### src/rtl/mips_pkg.sv
// Shared definitions for the boot-time instruction-memory loader.
// Contents: loader state enum, stream field widths, byte-lane order and a lane helper.
package mips_pkg;

    typedef enum logic [2:0] {
        StIdle,
        StHdr,
        StLoad,
        StCsum,
        StDone,
        StError
    } load_state_e;

    localparam int unsigned HdrWidth  = 16;
    localparam int unsigned CsumWidth = 8;

    // Words arrive MSB first: byte index 0 lands in lane 3 (bits [31:24]).
    localparam bit LaneMsbFirst = 1'b1;

    // Map a byte index within a word onto its 8-bit lane number.
    function automatic logic [1:0] lane_of(input logic [1:0] idx);
        return LaneMsbFirst ? (2'd3 - idx) : idx;
    endfunction

endpackage

### src/rtl/imem_loader_if.sv
// Byte-stream and instruction-memory write bus of the loader.
// slave  : loader view (consumes rx bytes, drives the imem write port).
// master : host/environment view (drives rx bytes, observes the write port).
// Signals: rx_data/rx_valid/rx_ready byte handshake; imem_we/imem_addr/imem_wdata write port.
interface imem_loader_if #(
    parameter int unsigned ADDR_W = 10
);
    logic [7:0]        rx_data;
    logic              rx_valid;
    logic              rx_ready;
    logic              imem_we;
    logic [ADDR_W-1:0] imem_addr;
    logic [31:0]       imem_wdata;

    modport slave (
        input  rx_data,
        input  rx_valid,
        output rx_ready,
        output imem_we,
        output imem_addr,
        output imem_wdata
    );

    modport master (
        output rx_data,
        output rx_valid,
        input  rx_ready,
        input  imem_we,
        input  imem_addr,
        input  imem_wdata
    );
endinterface

### src/rtl/loader_word_assembler.sv
// Packs accepted payload bytes into 32-bit words and emits a registered one-cycle
// word_valid strobe in the cycle after the 4th byte of each word is accepted.
// Ports: clk, reset (async, active-low), clear (restart at byte 0), accept/data (byte in),
//        word_valid/word (assembled word out; word holds until the next word completes).
module loader_word_assembler
    import mips_pkg::*;
(
    input  logic        clk,
    input  logic        reset,
    input  logic        clear,
    input  logic        accept,
    input  logic [7:0]  data,
    output logic        word_valid,
    output logic [31:0] word
);

    logic [1:0]  idx_q, idx_d;
    logic [31:0] lanes_q, lanes_d;
    logic [31:0] word_q, word_d;
    logic        valid_q, valid_d;
    logic [4:0]  base;

    always_comb begin
        idx_d   = idx_q;
        lanes_d = lanes_q;
        word_d  = word_q;
        valid_d = 1'b0;
        base    = {lane_of(idx_q), 3'b000};
        if (clear) begin
            idx_d   = '0;
            lanes_d = '0;
        end else if (accept) begin
            lanes_d[base +: 8] = data;
            idx_d              = idx_q + 2'd1;
            // Capture the completed word including the byte arriving now.
            if (idx_q == 2'd3) begin
                word_d  = lanes_d;
                valid_d = 1'b1;
            end
        end
    end

    always_ff @(posedge clk or negedge reset) begin
        if (!reset) begin
            idx_q   <= '0;
            lanes_q <= '0;
            word_q  <= '0;
            valid_q <= 1'b0;
        end else begin
            idx_q   <= idx_d;
            lanes_q <= lanes_d;
            word_q  <= word_d;
            valid_q <= valid_d;
        end
    end

    assign word_valid = valid_q;
    assign word       = word_q;

endmodule

### src/rtl/imem_loader.sv
// Boot loader: parses [N (16b BE)] [4N payload bytes] [8b checksum], writes big-endian
// words to instruction memory at addresses 0..N-1 and holds the core in reset until a
// complete, checksum-valid image is in place.
// Ports: clk, reset (async, active-low), start (load request pulse), bus (slave modport:
//        rx byte handshake + imem write port), core_reset, busy, done, error.
module imem_loader
    import mips_pkg::*;
#(
    parameter int unsigned ADDR_W = 10
) (
    input  logic             clk,
    input  logic             reset,
    input  logic             start,
    imem_loader_if.slave     bus,
    output logic             core_reset,
    output logic             busy,
    output logic             done,
    output logic             error
);

    localparam int unsigned MaxWords = 2 ** ADDR_W;

    typedef logic [ADDR_W:0]   wcnt_t;   // holds 0..2^ADDR_W
    typedef logic [ADDR_W+2:0] bcnt_t;   // holds 0..4*2^ADDR_W-1

    load_state_e          state_q, state_d;
    logic [7:0]           hdr_hi_q, hdr_hi_d;
    logic                 hdr_idx_q, hdr_idx_d;
    wcnt_t                len_q, len_d;
    bcnt_t                byte_cnt_q, byte_cnt_d;
    wcnt_t                word_cnt_q, word_cnt_d;
    logic [CsumWidth-1:0] sum_q, sum_d;
    logic                 core_reset_q, core_reset_d;

    logic                 accept;
    logic                 load_accept;
    logic                 clear;
    logic [HdrWidth-1:0]  hdr_n;
    logic                 len_ok;
    bcnt_t                last_byte;
    logic                 word_valid;
    logic [31:0]          word;

    assign accept    = bus.rx_valid & bus.rx_ready;
    assign hdr_n     = {hdr_hi_q, bus.rx_data};
    assign len_ok    = (hdr_n != '0) && ({16'd0, hdr_n} <= MaxWords);
    assign last_byte = {len_q, 2'b00} - bcnt_t'(1);

    always_comb begin
        state_d     = state_q;
        hdr_hi_d    = hdr_hi_q;
        hdr_idx_d   = hdr_idx_q;
        len_d       = len_q;
        byte_cnt_d  = byte_cnt_q;
        word_cnt_d  = word_cnt_q;
        sum_d       = sum_q;
        load_accept = 1'b0;
        clear       = 1'b0;

        // The word index advances after each write; the final write may land in CSUM/DONE.
        if (word_valid) begin
            word_cnt_d = word_cnt_q + wcnt_t'(1);
        end

        unique case (state_q)
            StIdle, StDone, StError: begin
                if (start) begin
                    state_d    = StHdr;
                    clear      = 1'b1;
                    hdr_idx_d  = 1'b0;
                    byte_cnt_d = '0;
                    word_cnt_d = '0;
                    sum_d      = '0;
                end
            end
            StHdr: begin
                if (accept) begin
                    if (!hdr_idx_q) begin
                        hdr_hi_d  = bus.rx_data;
                        hdr_idx_d = 1'b1;
                    end else begin
                        hdr_idx_d = 1'b0;
                        if (len_ok) begin
                            len_d   = hdr_n[ADDR_W:0];
                            state_d = StLoad;
                        end else begin
                            state_d = StError;
                        end
                    end
                end
            end
            StLoad: begin
                if (accept) begin
                    load_accept = 1'b1;
                    sum_d       = sum_q + bus.rx_data;
                    byte_cnt_d  = byte_cnt_q + bcnt_t'(1);
                    if (byte_cnt_q == last_byte) begin
                        state_d = StCsum;
                    end
                end
            end
            StCsum: begin
                if (accept) begin
                    state_d = (bus.rx_data == sum_q) ? StDone : StError;
                end
            end
            default: state_d = StIdle;
        endcase

        core_reset_d = (state_d != StDone);
    end

    always_ff @(posedge clk or negedge reset) begin
        if (!reset) begin
            state_q      <= StIdle;
            hdr_hi_q     <= '0;
            hdr_idx_q    <= 1'b0;
            len_q        <= '0;
            byte_cnt_q   <= '0;
            word_cnt_q   <= '0;
            sum_q        <= '0;
            core_reset_q <= 1'b1;
        end else begin
            state_q      <= state_d;
            hdr_hi_q     <= hdr_hi_d;
            hdr_idx_q    <= hdr_idx_d;
            len_q        <= len_d;
            byte_cnt_q   <= byte_cnt_d;
            word_cnt_q   <= word_cnt_d;
            sum_q        <= sum_d;
            core_reset_q <= core_reset_d;
        end
    end

    loader_word_assembler u_asm (
        .clk        (clk),
        .reset      (reset),
        .clear      (clear),
        .accept     (load_accept),
        .data       (bus.rx_data),
        .word_valid (word_valid),
        .word       (word)
    );

    assign busy           = (state_q == StHdr) || (state_q == StLoad) || (state_q == StCsum);
    assign bus.rx_ready   = busy;
    assign done           = (state_q == StDone);
    assign error          = (state_q == StError);
    assign core_reset     = core_reset_q;
    assign bus.imem_we    = word_valid;
    assign bus.imem_addr  = word_cnt_q[ADDR_W-1:0];
    assign bus.imem_wdata = word;

endmodule
### src/flat_wrapper.sv
// flat-port wrapper written by rule: the top's interface ports become plain ports
module imem_loader_flat import mips_pkg::*;
#(
    parameter int unsigned ADDR_W = 10
)
  (clk, reset, start, core_reset, busy, done, error, bus_rx_data, bus_rx_valid, bus_rx_ready, bus_imem_we, bus_imem_addr, bus_imem_wdata);
  imem_loader_if #(.ADDR_W(ADDR_W)) bus_i ();
  input  logic clk;
  input  logic reset;
  input  logic start;
  output logic core_reset;
  output logic busy;
  output logic done;
  output logic error;
  input wire logic [$bits(bus_i.rx_data)-1:0] bus_rx_data;
  input wire logic [$bits(bus_i.rx_valid)-1:0] bus_rx_valid;
  output wire logic [$bits(bus_i.rx_ready)-1:0] bus_rx_ready;
  output wire logic [$bits(bus_i.imem_we)-1:0] bus_imem_we;
  output wire logic [$bits(bus_i.imem_addr)-1:0] bus_imem_addr;
  output wire logic [$bits(bus_i.imem_wdata)-1:0] bus_imem_wdata;
  assign bus_i.rx_data = bus_rx_data;
  assign bus_i.rx_valid = bus_rx_valid;
  assign bus_rx_ready = bus_i.rx_ready;
  assign bus_imem_we = bus_i.imem_we;
  assign bus_imem_addr = bus_i.imem_addr;
  assign bus_imem_wdata = bus_i.imem_wdata;
  imem_loader #(.ADDR_W(ADDR_W)) u_core (.clk(clk), .reset(reset), .start(start), .bus(bus_i), .core_reset(core_reset), .busy(busy), .done(done), .error(error));
endmodule
### config.mk
export PLATFORM = ihp-sg13g2
export DESIGN_NAME = imem_loader_flat
export DESIGN_NICKNAME = d
export VERILOG_FILES = /design/src/rtl/mips_pkg.sv /design/src/rtl/imem_loader_if.sv /design/src/rtl/loader_word_assembler.sv /design/src/rtl/imem_loader.sv /design/src/flat_wrapper.sv
export SDC_FILE = /design/constraint.sdc
export NUM_CORES = 1
export LEC_CHECK = 0
export CORE_ASPECT_RATIO = 1.25
export CORE_MARGIN = 20
export CORE_UTILIZATION = 65
export CTS_CLUSTER_DIAMETER = 60
export DETAILED_ROUTE_END_ITERATION = 16
export DONT_BUFFER_PORTS = 1
export PLACE_DENSITY = 0.86
export SETUP_SLACK_MARGIN = 0.1
export SYNTH_ARGS = -nofsm -noshare
export SYNTH_HDL_FRONTEND = slang
export SYNTH_SLANG_ARGS = --single-unit
### constraint.sdc
create_clock -name clk -period 2.7 [get_ports clk]
set_clock_uncertainty 0.2 [all_clocks]
set_input_delay 0.135 -clock clk [delete_from_list [all_inputs] [get_ports clk]]
set_output_delay 0.135 -clock clk [all_outputs]
set_load 0.05 [all_outputs]
==> flow_summary.toml, run 1 <==
[clock_network]
postCtsSetupBuffers = 0
cts.repair.resized = 0
clk_pin_slew_ps = 30
cts_root_buf = "buf_4"
clock_sinks = 114
cts_tree = "done"
clock_latency_ps = 430
numCtsBuffers = 49
htree_levels = 5
clk_path_buf_depth = 3

[critical_path]
cp_num_buf_inv = 4
max_stage_delay_ps = 430
required_ps = 2800
start_kind = "input port"
cpMaxStageDelayCell = "dlygate4sd3_1"
crit_type = "input port to flop"
arrival_ps = 2520
path_cells = "dlygate4sd3_1 > buf_1 > nor4_1 > dlygate4sd3_1 > nand3_1 > xor2_1 > nand4_1 > nand2b_1 > buf_1 > mux2_1"
critPathMaxFanout = 8
path_delay_family = "buffers and inverters"
end_kind = "flop"

[synth]
synth_seq_cells = 114
yosysSeqAreaShare_pct = 54.8
syn_avg_cell_area_um2 = 17.9
ys.warnings.count = 1
yosysUniqueCellTypes = 34
synth_flop_cell = "dfrbpq_1"
netlist_top_cells_area = "dfrbpq_1 (55%), mux2_1 (8.7%), nand2_1 (6.1%)"
netlist_area_mm2 = 0.0102
yosysTopAreaCell = "dfrbpq_1"
synthCells = 569
synth_top_area_share_pct = 54.8
syn_nets = 581

[drt]
drtAntennaViolNets = 0
via_count = 4399
drc = 0
drt_iter0_markers = 340
routed_wl_mm = 19.2
drt_pass1_iterations = 4
avgViaCountPerCell = 6.86
drt-wirelength-per-cell_um = 29.9

[finish]
area_delta_synth_final_pct = 11.0
final_common_cell = "dfrbpq_1"
fill_cells = 592
ff_latch_area_mm2 = 0.00558
finalInstanceArea_mm2 = 0.0113
diodes = 0
final_cell_mix = "dfrbpq_1 (114), nand2_1 (86), mux2_1 (49), nor2_1 (43), a21oi_1 (37)"
post-route-util_pct = 74.6
drive_gt1_share_pct = 8.74
nets = 641
multi_input_area_mm2 = 0.00414

[sta]
fmax_mhz = 413
fin_ws_ps = 278
hold_violations = 0
final_max_slew_viol_count = 0
fin_crit_sh_pct = 89.7
setup_tns_ps = 0
finalSetupViolations = 0
rsz0062_at_grt = "false"
period_needed_ps = 2420
fanout_violations = 2
worst_pin_slew_ps = 422
max-slew-margin-rel_pct = 83.2

[power_and_ir_drop]
p_comb_share_pct = 15.1
power_density_mw_per_mm2 = 414
p_sw_share_pct = 21.7
internal-power_w = 0.00367
leakage_nw = 321
finalPower_w = 0.00469
ir_worst_vdd_v = 0.00578
clkPwrFrac_pct = 30.5
power.switching_w = 0.00102
seqPwrFrac_pct = 54.4

[place]
dpl-instance-area_mm2 = 0.0100
pre_cts_ws_ps = 867
hpwl_mm = 11.8
io_buffers = 0
gp_congestion = 0.516

[global_route]
grt_max_degree = 115
grt_use_total_pct = 9.32
grt_pass1_wl_mm = 28.8
antenna_found_initial = 0
overflow = 0
grt_pass1_vias = 4153

[status]
violations = "fanout limit"
status = "finished with violations"

[hold_path]
hold_path_class = "input port to flop"

[die]
start_util_pct = 67.2
ios = 60
taps = 0
rows = 36
die_area_mm2 = 0.0273
die_y_um = 180
fp.coreArea_mm2 = 0.0152
die_w_um = 152

[run]
cap_violations = 0
[repair_timing]
item | 4_1_cts | 5_1_grt
endpoints found under the setup margin | 0 | 0
hold buffers | 14 | 2
endpoints found under the hold margin | 189 | 114
[logic make-up after synthesis]
group / after synthesis / share of synthesized area (%)
flops: 114 / 54.8
xor+xnor: 37 / 5.27
mux: 49 / 8.73
simple gates: 227 / 19.1
compound gates: 79 / 7.53
buf+inv: 63 / 4.56
[area by class of cell]
| cell class | instances | share of cell area (%) |
|---|---|---|
| clock inverters | 14 | 0.674 |
| flip-flops and latches | 114 | 49.4 |
| repair buffers | 49 | 4.68 |
| multi-input cells | 392 | 36.6 |
| clock buffers | 49 | 7.57 |
| inverters | 23 | 1.12 |
[power groups by stage]
stage                     Sequential (W)  Clock [W]  Combinational, W
final                            0.00255    0.00143          0.000705
after global routing             0.00256    0.00152          0.000756
after CTS                        0.00255    0.00144          0.000671
after detailed placement         0.00257          0          0.000632
after global placement           0.00256          0          0.000602
after floorplan                  0.00255          0          0.000551
[registers in the layout, summed over array words and instances (netlist names)]
| signal | count |
|---|---|
| u_core.u_asm.word | 32 |
| u_core.u_asm.lanes_q | 24 |
| u_core.byte_cnt_q | 13 |
| u_core.len_q | 11 |
| u_core.word_cnt_q | 10 |
| u_core.hdr_hi_q | 8 |
| u_core.sum_q | 8 |
| u_core.state_q | 3 |
| u_core.u_asm.idx_q | 2 |
| u_core.core_reset | 1 |
| u_core.hdr_idx_q | 1 |
| u_core.u_asm.word_valid | 1 |
[path summary, 6_finish.rpt]
path / start / to / slack, ps / cells after the start
max reg2reg: u_core.state_q[1] / u_core.u_asm.word[29] / 790 / 7
max in group asynchronous: reset / u_core.u_asm.lanes_q[15] / 1930 / 2
min in group asynchronous: reset / u_core.hdr_idx_q / 270 / 2
max: bus_rx_data[7] / u_core.len_q[8] / 280 / 10
min reg2reg: u_core.u_asm.lanes_q[19] / u_core.u_asm.lanes_q[19] / 100 / 2
min: bus_rx_data[3] / u_core.core_reset / 30 / 7
[per-stage QoR]
stage                     hold WS [ps]  instances
final                             34.1        641
after global routing              55.6        641
after CTS                         -346        627
after detailed placement          45.4        550
after global placement            43.0        550
after floorplan                   32.0        569
[synth_stat cells (2+ instances only)]
library cell  instances
dfrbpq_1            114
nand2_1              86
mux2_1               49
nor2_1               43
a21oi_1              37
buf_1                28
o21ai_1              28
inv_1                22
xnor2_1              20
xor2_1               17
nand3_1              13
nor2b_1              12
and2_1               11
nor3_1               11
or2_1                10
buf_2                 9
nand2b_1              9
nand4_1               9
a21o_1                6
nor4_1                6
a22oi_1               4
nand3b_1              4
a221oi_1              3
or4_1                 3
and3_1                2
and4_1                2
buf_4                 2
nor4_2                2
or3_1                 2
[tightest hold or removal path, stage by stage]
cell      delay (ps)
nand2_1           40
a21oi_1           60
and4_1           110
a21oi_1           80
a221oi_1         100
o21ai_1           70
nor2b_1           40
[routing by layer]
layer | global-route usage, % | wire length (um) | vias up
Metal5 | 0 | 25 | -
Metal1 | - | - | 2134
Metal4 | 0.174 | 1070 | 4
Metal3 | 12.4 | 7580 | 192
Metal2 | 26.9 | 10500 | 2069
Note: power is estimated with default switching activity, not from simulation.
==> inputs of run 2 (changes only) <==
--- a/config.mk
+++ b/config.mk
@@ -11,7 +11,7 @@
 export CTS_CLUSTER_DIAMETER = 60
 export DETAILED_ROUTE_END_ITERATION = 16
 export DONT_BUFFER_PORTS = 1
-export PLACE_DENSITY = 0.86
+export PLACE_DENSITY = 0.87
 export SETUP_SLACK_MARGIN = 0.1
 export SYNTH_ARGS = -nofsm -noshare
 export SYNTH_HDL_FRONTEND = slang
==> run 2 against run 1 <==
The flow still finishes with violations (fanout limit). First-iteration DRC count down 25%. Non-clock buffer count unchanged. Final area down 0.16%.
==> flow_summary.toml, run 2 (synthesis gave the netlist of run 1 again) <==
[global_route]
overflow = 0
grt_pass1_vias = 4045
grt_max_degree = 115
grt_pass1_wl_mm = 26.9
antenna_found_initial = 0
grt_use_total_pct = 8.63

[drt]
dr_wl_metal3_mm = 7.24
drt-wirelength-per-cell_um = 27.4
routed-wl-metal4_mm = 1.27
drtAntennaViolNets = 0
routed_wl_mm = 17.6
wl_metal2_mm = 9.08
drt_pass1_iterations = 4
drt_iter0_markers = 254
avgViaCountPerCell = 6.61
drc = 0
via_count = 4237

[place]
io_buffers = 0
hpwl_mm = 11.6
gp_congestion = 0.525
dp.cells = 550
pre_cts_ws_ps = 888

[die]
die_y_um = 180
fp.coreArea_mm2 = 0.0152
ios = 60
taps = 0
die_w_um = 152
rows = 36
start_util_pct = 67.2
die_area_mm2 = 0.0273

[critical_path]
reg2reg_to = "u_core.u_asm.lanes_q[10]"
r2r_setup_slack_ps = 830
arrival_ps = 2110
start_kind = "input port"
r2r_cells = 7
required_ps = 2810
end_kind = "flop"
r2r_start = "u_core.state_q[1]"
crit_type = "input port to flop"
critPathMaxFanout = 8

[sta]
hold_violations = 0
finalSetupViolations = 0
fmax_mhz = 500
period_needed_ps = 2000
fin_ws_ps = 701
max-slew-margin-rel_pct = 83.2
final_max_slew_viol_count = 0
fin_crit_sh_pct = 74.0
setup_tns_ps = 0
rsz0062_at_grt = "false"
fanout_violations = 2
worst_pin_slew_ps = 421
hold_ws_ps = 33.7

[finish]
final_common_cell = "dfrbpq_1"
post-route-util_pct = 74.5
drive_gt1_share_pct = 8.74
layout.cells.non_filler = 641
area_delta_synth_final_pct = 10.9
diodes = 0
largest_reg_flops = 32
final_cell_mix = "dfrbpq_1 (114), nand2_1 (86), mux2_1 (49), nor2_1 (43), a21oi_1 (37)"
fill_cells = 573
nets = 641

[hold_path]
min_path_cells = 5
hold_end = "u_core.sum_q[5]"
hold_path_class = "input port to flop"
hold_start = "bus_rx_data[4]"

[clock_network]
postCtsSetupBuffers = 0
clk_pin_slew_ps = 40
cts.repair.resized = 0
cts_root_buf = "buf_4"
htree_levels = 5
cts_tree = "done"
numCtsBuffers = 49
clk_path_buf_depth = 3
clock_latency_ps = 440
clock_sinks = 114

[run]
cap_violations = 0

[status]
status = "finished with violations"
violations = "fanout limit"

[power_and_ir_drop]
power.switching_w = 0.000971
leakage_nw = 327
ir_worst_vdd_v = 0.00458
seqPwrFrac_pct = 55.0
p_comb_share_pct = 14.5
clkPwrFrac_pct = 30.5
power_density_mw_per_mm2 = 411
p_sw_share_pct = 20.9
internal-power_w = 0.00367
run 2: timing repair:
| item | 4_1_cts | 5_1_grt |
|---|---|---|
| endpoints found under the setup margin | 0 | 0 |
| endpoints found under the hold margin | 196 | 115 |
| hold buffers | 11 | 3 |
run 2: metal layers:
layer,GRT usage [%],share of wire [%]
Metal3,12.3,41
Metal5,0,0
Metal4,0,7.2
Metal2,23.9,52
run 2: power by group through the flow:
stage          Sequential (W)  Clock (W)  Combinational [W]
3_5_place_dp          0.00258          0           0.000612
2_1_floorplan         0.00255          0           0.000551
3_3_place_gp          0.00257          0           0.000592
6_report              0.00255    0.00142           0.000673
4_1_cts               0.00255    0.00143           0.000640
5_1_grt               0.00256    0.00151           0.000732
run 2: how the worst max path moves through the flow:
stage / end / startpoint / cells after the start / slack [ps]
after floorplan: u_core.word_cnt_q[9] / u_core.u_asm.word_valid / 7 / 1140
after global placement: u_core.word_cnt_q[9] / u_core.u_asm.word_valid / 7 / 1020
after detailed placement: u_core.word_cnt_q[9] / u_core.u_asm.word_valid / 7 / 890
after CTS: u_core.len_q[7] / bus_rx_data[6] / 8 / 820
after global routing: u_core.len_q[7] / bus_rx_data[7] / 10 / 550
final: u_core.len_q[7] / bus_rx_data[7] / 10 / 700
run 2: area by class of cell:
class	count	area [um^2]	share of cell area [%]
Multi-Input combinational cell	392	4140	36.6
Sequential cell	114	5580	49.5
Clock inverter	14	76.2	0.675
Inverter	23	127	1.12
Timing Repair Buffer	49	512	4.53
Clock buffer	49	856	7.58
run 2: stage by stage:
| step | area (um^2) | power [W] |
|---|---|---|
| global route | 11300 | 0.00481 |
| floorplan | 10200 | 0.00310 |
| finish | 11300 | 0.00464 |
| global placement | 10000 | 0.00316 |
| detailed placement | 10000 | 0.00319 |
| CTS | 11100 | 0.00462 |
run 2: critical path, stage by stage:
cell	delay, ps
dlygate4sd3_1	360
buf_1	150
buf_1	200
nor4_1	190
nand3_1	140
xor2_1	120
nand4_1	150
nand2b_1	230
buf_1	240
mux2_1	180
==> inputs of run 3 (changes only) <==
--- a/config.mk
+++ b/config.mk
@@ -5,13 +5,14 @@
 export SDC_FILE = /design/constraint.sdc
 export NUM_CORES = 1
 export LEC_CHECK = 0
+export ABC_AREA = 1
 export CORE_ASPECT_RATIO = 1.25
 export CORE_MARGIN = 20
-export CORE_UTILIZATION = 65
+export CORE_UTILIZATION = 55
 export CTS_CLUSTER_DIAMETER = 60
 export DETAILED_ROUTE_END_ITERATION = 16
 export DONT_BUFFER_PORTS = 1
-export PLACE_DENSITY = 0.87
+export PLACE_DENSITY = 0.78
 export SETUP_SLACK_MARGIN = 0.1
 export SYNTH_ARGS = -nofsm -noshare
 export SYNTH_HDL_FRONTEND = slang
==> constraint.sdc (replaced) <==
create_clock -name clk -period 1.83 [get_ports clk]
set_clock_uncertainty 0.2 [all_clocks]
set_input_delay 0.0915 -clock clk [delete_from_list [all_inputs] [get_ports clk]]
set_output_delay 0.0915 -clock clk [all_outputs]
set_load 0.05 [all_outputs]
==> run 3 against run 2 <==
The run ends with hold timing, fanout limit unresolved. Combinational power up 130%. Critical path type is now flop to flop. Largest cell class unchanged. Final cell count up 16%. Critical endpoint is now u_core.len_q[1]. Synthesized cell count up 12%.
==> flow_summary.toml, run 3 <==
[finish]
finalInstanceArea_mm2 = 0.0122
largest_reg_flops = 32
area_delta_synth_final_pct = 21.0
final_common_cell = "nand2_1"
final_cell_mix = "nand2_1 (115), dfrbpq_1 (107), inv_1 (91), o21ai_1 (82), nor2_1 (59)"
nets = 743
drive_gt1_share_pct = 13.2
layout.cells.non_filler = 743
fill_cells = 779
diodes = 0

[sta]
rsz0062_at_grt = "true"
period_needed_ps = 1750
fin_crit_sh_pct = 95.7
hold_ws_ps = -357
final_max_slew_viol_count = 0
setup_tns_ps = 0
fanout_violations = 1
fmax_mhz = 571
finalSetupViolations = 0
hold_violations = 114
worst_pin_slew_ps = 417
max-slew-margin-rel_pct = 83.4

[power_and_ir_drop]
finalPower_w = 0.00938
ir_worst_vdd_v = 0.00758
leakage_nw = 450
power_density_mw_per_mm2 = 766

[critical_path]
path_delay_family = "simple AND/OR/NAND/NOR gates"
required_ps = 1850
crit_type = "flop to flop"
r2r_setup_slack_ps = 80
max_stage_delay_ps = 320
start_kind = "flop"
r2r_cells = 10
arrival_ps = 1780
r2r_start = "u_core.hdr_hi_q[3]"
path_cells = "nor3_2 > nand3_1 > nor4_2 > nand2_1 > nand3_1 > nor2b_1 > o21ai_1 > buf_4 > nand2_2 > o21ai_1"
end_kind = "flop"
cpMaxStageDelayCell = "o21ai_1"
reg2reg_to = "u_core.len_q[1]"
cp_num_buf_inv = 1
critPathMaxFanout = 8

[synth]
syn_avg_cell_area_um2 = 15.9
synthCells = 635
synth_flop_cell = "dfrbpq_1"
yosysTopAreaCell = "dfrbpq_1"
netlist_area_mm2 = 0.0101
post-synth-top-count-cell = "nand2_1"
synth_top_area_share_pct = 55.2
synth_seq_cells = 114
syn_nets = 647
yosysSeqAreaShare_pct = 55.2
netlist_top_cells_area = "dfrbpq_1 (55%), nand2_1 (8.9%), o21ai_1 (7.4%)"
ys_top_cells_by_count = "nand2_1 (124), dfrbpq_1 (114), o21ai_1 (82)"
yosysUniqueCellTypes = 29
ys.warnings.count = 1

[global_route]
grt_pass1_wl_mm = 29.9
grt_pass1_vias = 4456
grt_max_degree = 115
grt_use_total_pct = 8.48
overflow = 0
antenna_found_initial = 0

[clock_network]
clock_latency_ps = 360
clk_pin_slew_ps = 20
clock_sinks = 114
cts-hold-fix-buffers = 18
numCtsBuffers = 49
cts_root_buf = "buf_8"
cts_tree = "done"
clk_path_buf_depth = 3
htree_levels = 5

[run]
cap_violations = 0

[hold_path]
hold_path_class = "input port to async pin"

[die]
start_util_pct = 56.8
die_y_um = 192
rows = 39
taps = 0
die_area_mm2 = 0.0309
fp.coreArea_mm2 = 0.0178
ios = 60
die_w_um = 161

[drt]
routed_wl_mm = 19.5
drtAntennaViolNets = 0
drc = 0
via_count = 4704
drt_iter0_markers = 334
drt_pass1_iterations = 5
avgViaCountPerCell = 6.33
drt-wirelength-per-cell_um = 26.3

[place]
io_buffers = 0
hpwl_mm = 12.5
gp_congestion = 0.518
dpl-instance-area_mm2 = 0.0101
dp.cells = 639

[status]
violations = "hold timing, fanout limit"
status = "finished with violations"
==> run 3: changes by cell type after synthesis, sizes merged, moves of 6 or more <==
cell   change
and2      -11
nand2     +45
inv       +58
or2       -10
mux2      -25
a21o       -6
o21ai     +54
xor2      -10
a21oi     -26
nor2      +19
nor3      +18
==> run 3: final cells by class <==
cell class                 count  area (um^2)  share of cell area [%]
clock buffer                  49         1500                    12.3
multi-input combinational    405         3850                    31.4
sequential                   114         5600                    45.7
clock inverter                14         76.2                   0.622
inverter                      81          448                    3.66
timing repair buffer          80          773                    6.31
==> run 3: worst max path at each step <==
stage / start / to / slack (ps) / cells after the start
global placement: u_core.state_q[2] / u_core.u_asm.lanes_q[22] / 180 / 8
global route: u_core.hdr_hi_q[3] / u_core.len_q[4] / -30 / 10
detailed placement: u_core.u_asm.word_valid / u_core.word_cnt_q[9] / 140 / 18
CTS: u_core.hdr_hi_q[1] / u_core.len_q[10] / 100 / 10
floorplan: u_core.u_asm.word_valid / u_core.word_cnt_q[9] / 140 / 18
finish: u_core.hdr_hi_q[3] / u_core.len_q[1] / 80 / 10
==> run 3: worst reg2reg max path, stage delays in order (launching register included) <==
cell      delay [ps]
dfrbpq_2         190
nor3_2            90
nand3_1          120
nor4_2           150
nand2_1           80
nand3_1           60
nor2b_1           50
o21ai_1          320
buf_4            240
nand2_2           50
o21ai_1           50
==> run 3: cell families (layout without fill, tap and decap cells) <==
family	Yosys count	in the layout	synth area share [%]
muxes	24	24	4.30
buffers and inverters	116	224	7.55
xor gates and xnor gates	22	22	3.16
DFF	114	114	55.2
AOI/OAI and AO/OA	95	95	8.62
and+or+nand+nor	264	264	21.2
==> run 3: timing repair <==
item,4_1_cts,5_1_grt
setup buffers,0,24
gates resized for setup,0,28
endpoints found under the hold margin,216,114
endpoints found under the setup margin,0,43
==> run 3: stage by stage <==
stage | worst slack [ps] | utilization (%) | hold WS, ps
finish | 78.0 | 68.7 | -357
global route | -26.9 | 68.7 | -322
CTS | 101 | 67.2 | -340
detailed placement | 145 | 56.7 | 24.5
global placement | 181 | 56.7 | 12.0
floorplan | 139 | - | -11.5
==> run 3: routing by layer <==
layer | vias to the layer above | GRT usage (%) | wire, um
Metal3 | 170 | 11.8 | 7680
Metal4 | 2 | 0.267 | 1010
Metal5 | - | 0 | 5
Metal2 | 2207 | 23.3 | 10800
Metal1 | 2325 | - | -
==> run 3: power breakdown <==
group	switching, W	internal, W
Clock	0.00102	0.00261
Combinational	0.000971	0.000555
Sequential	0.000216	0.00401
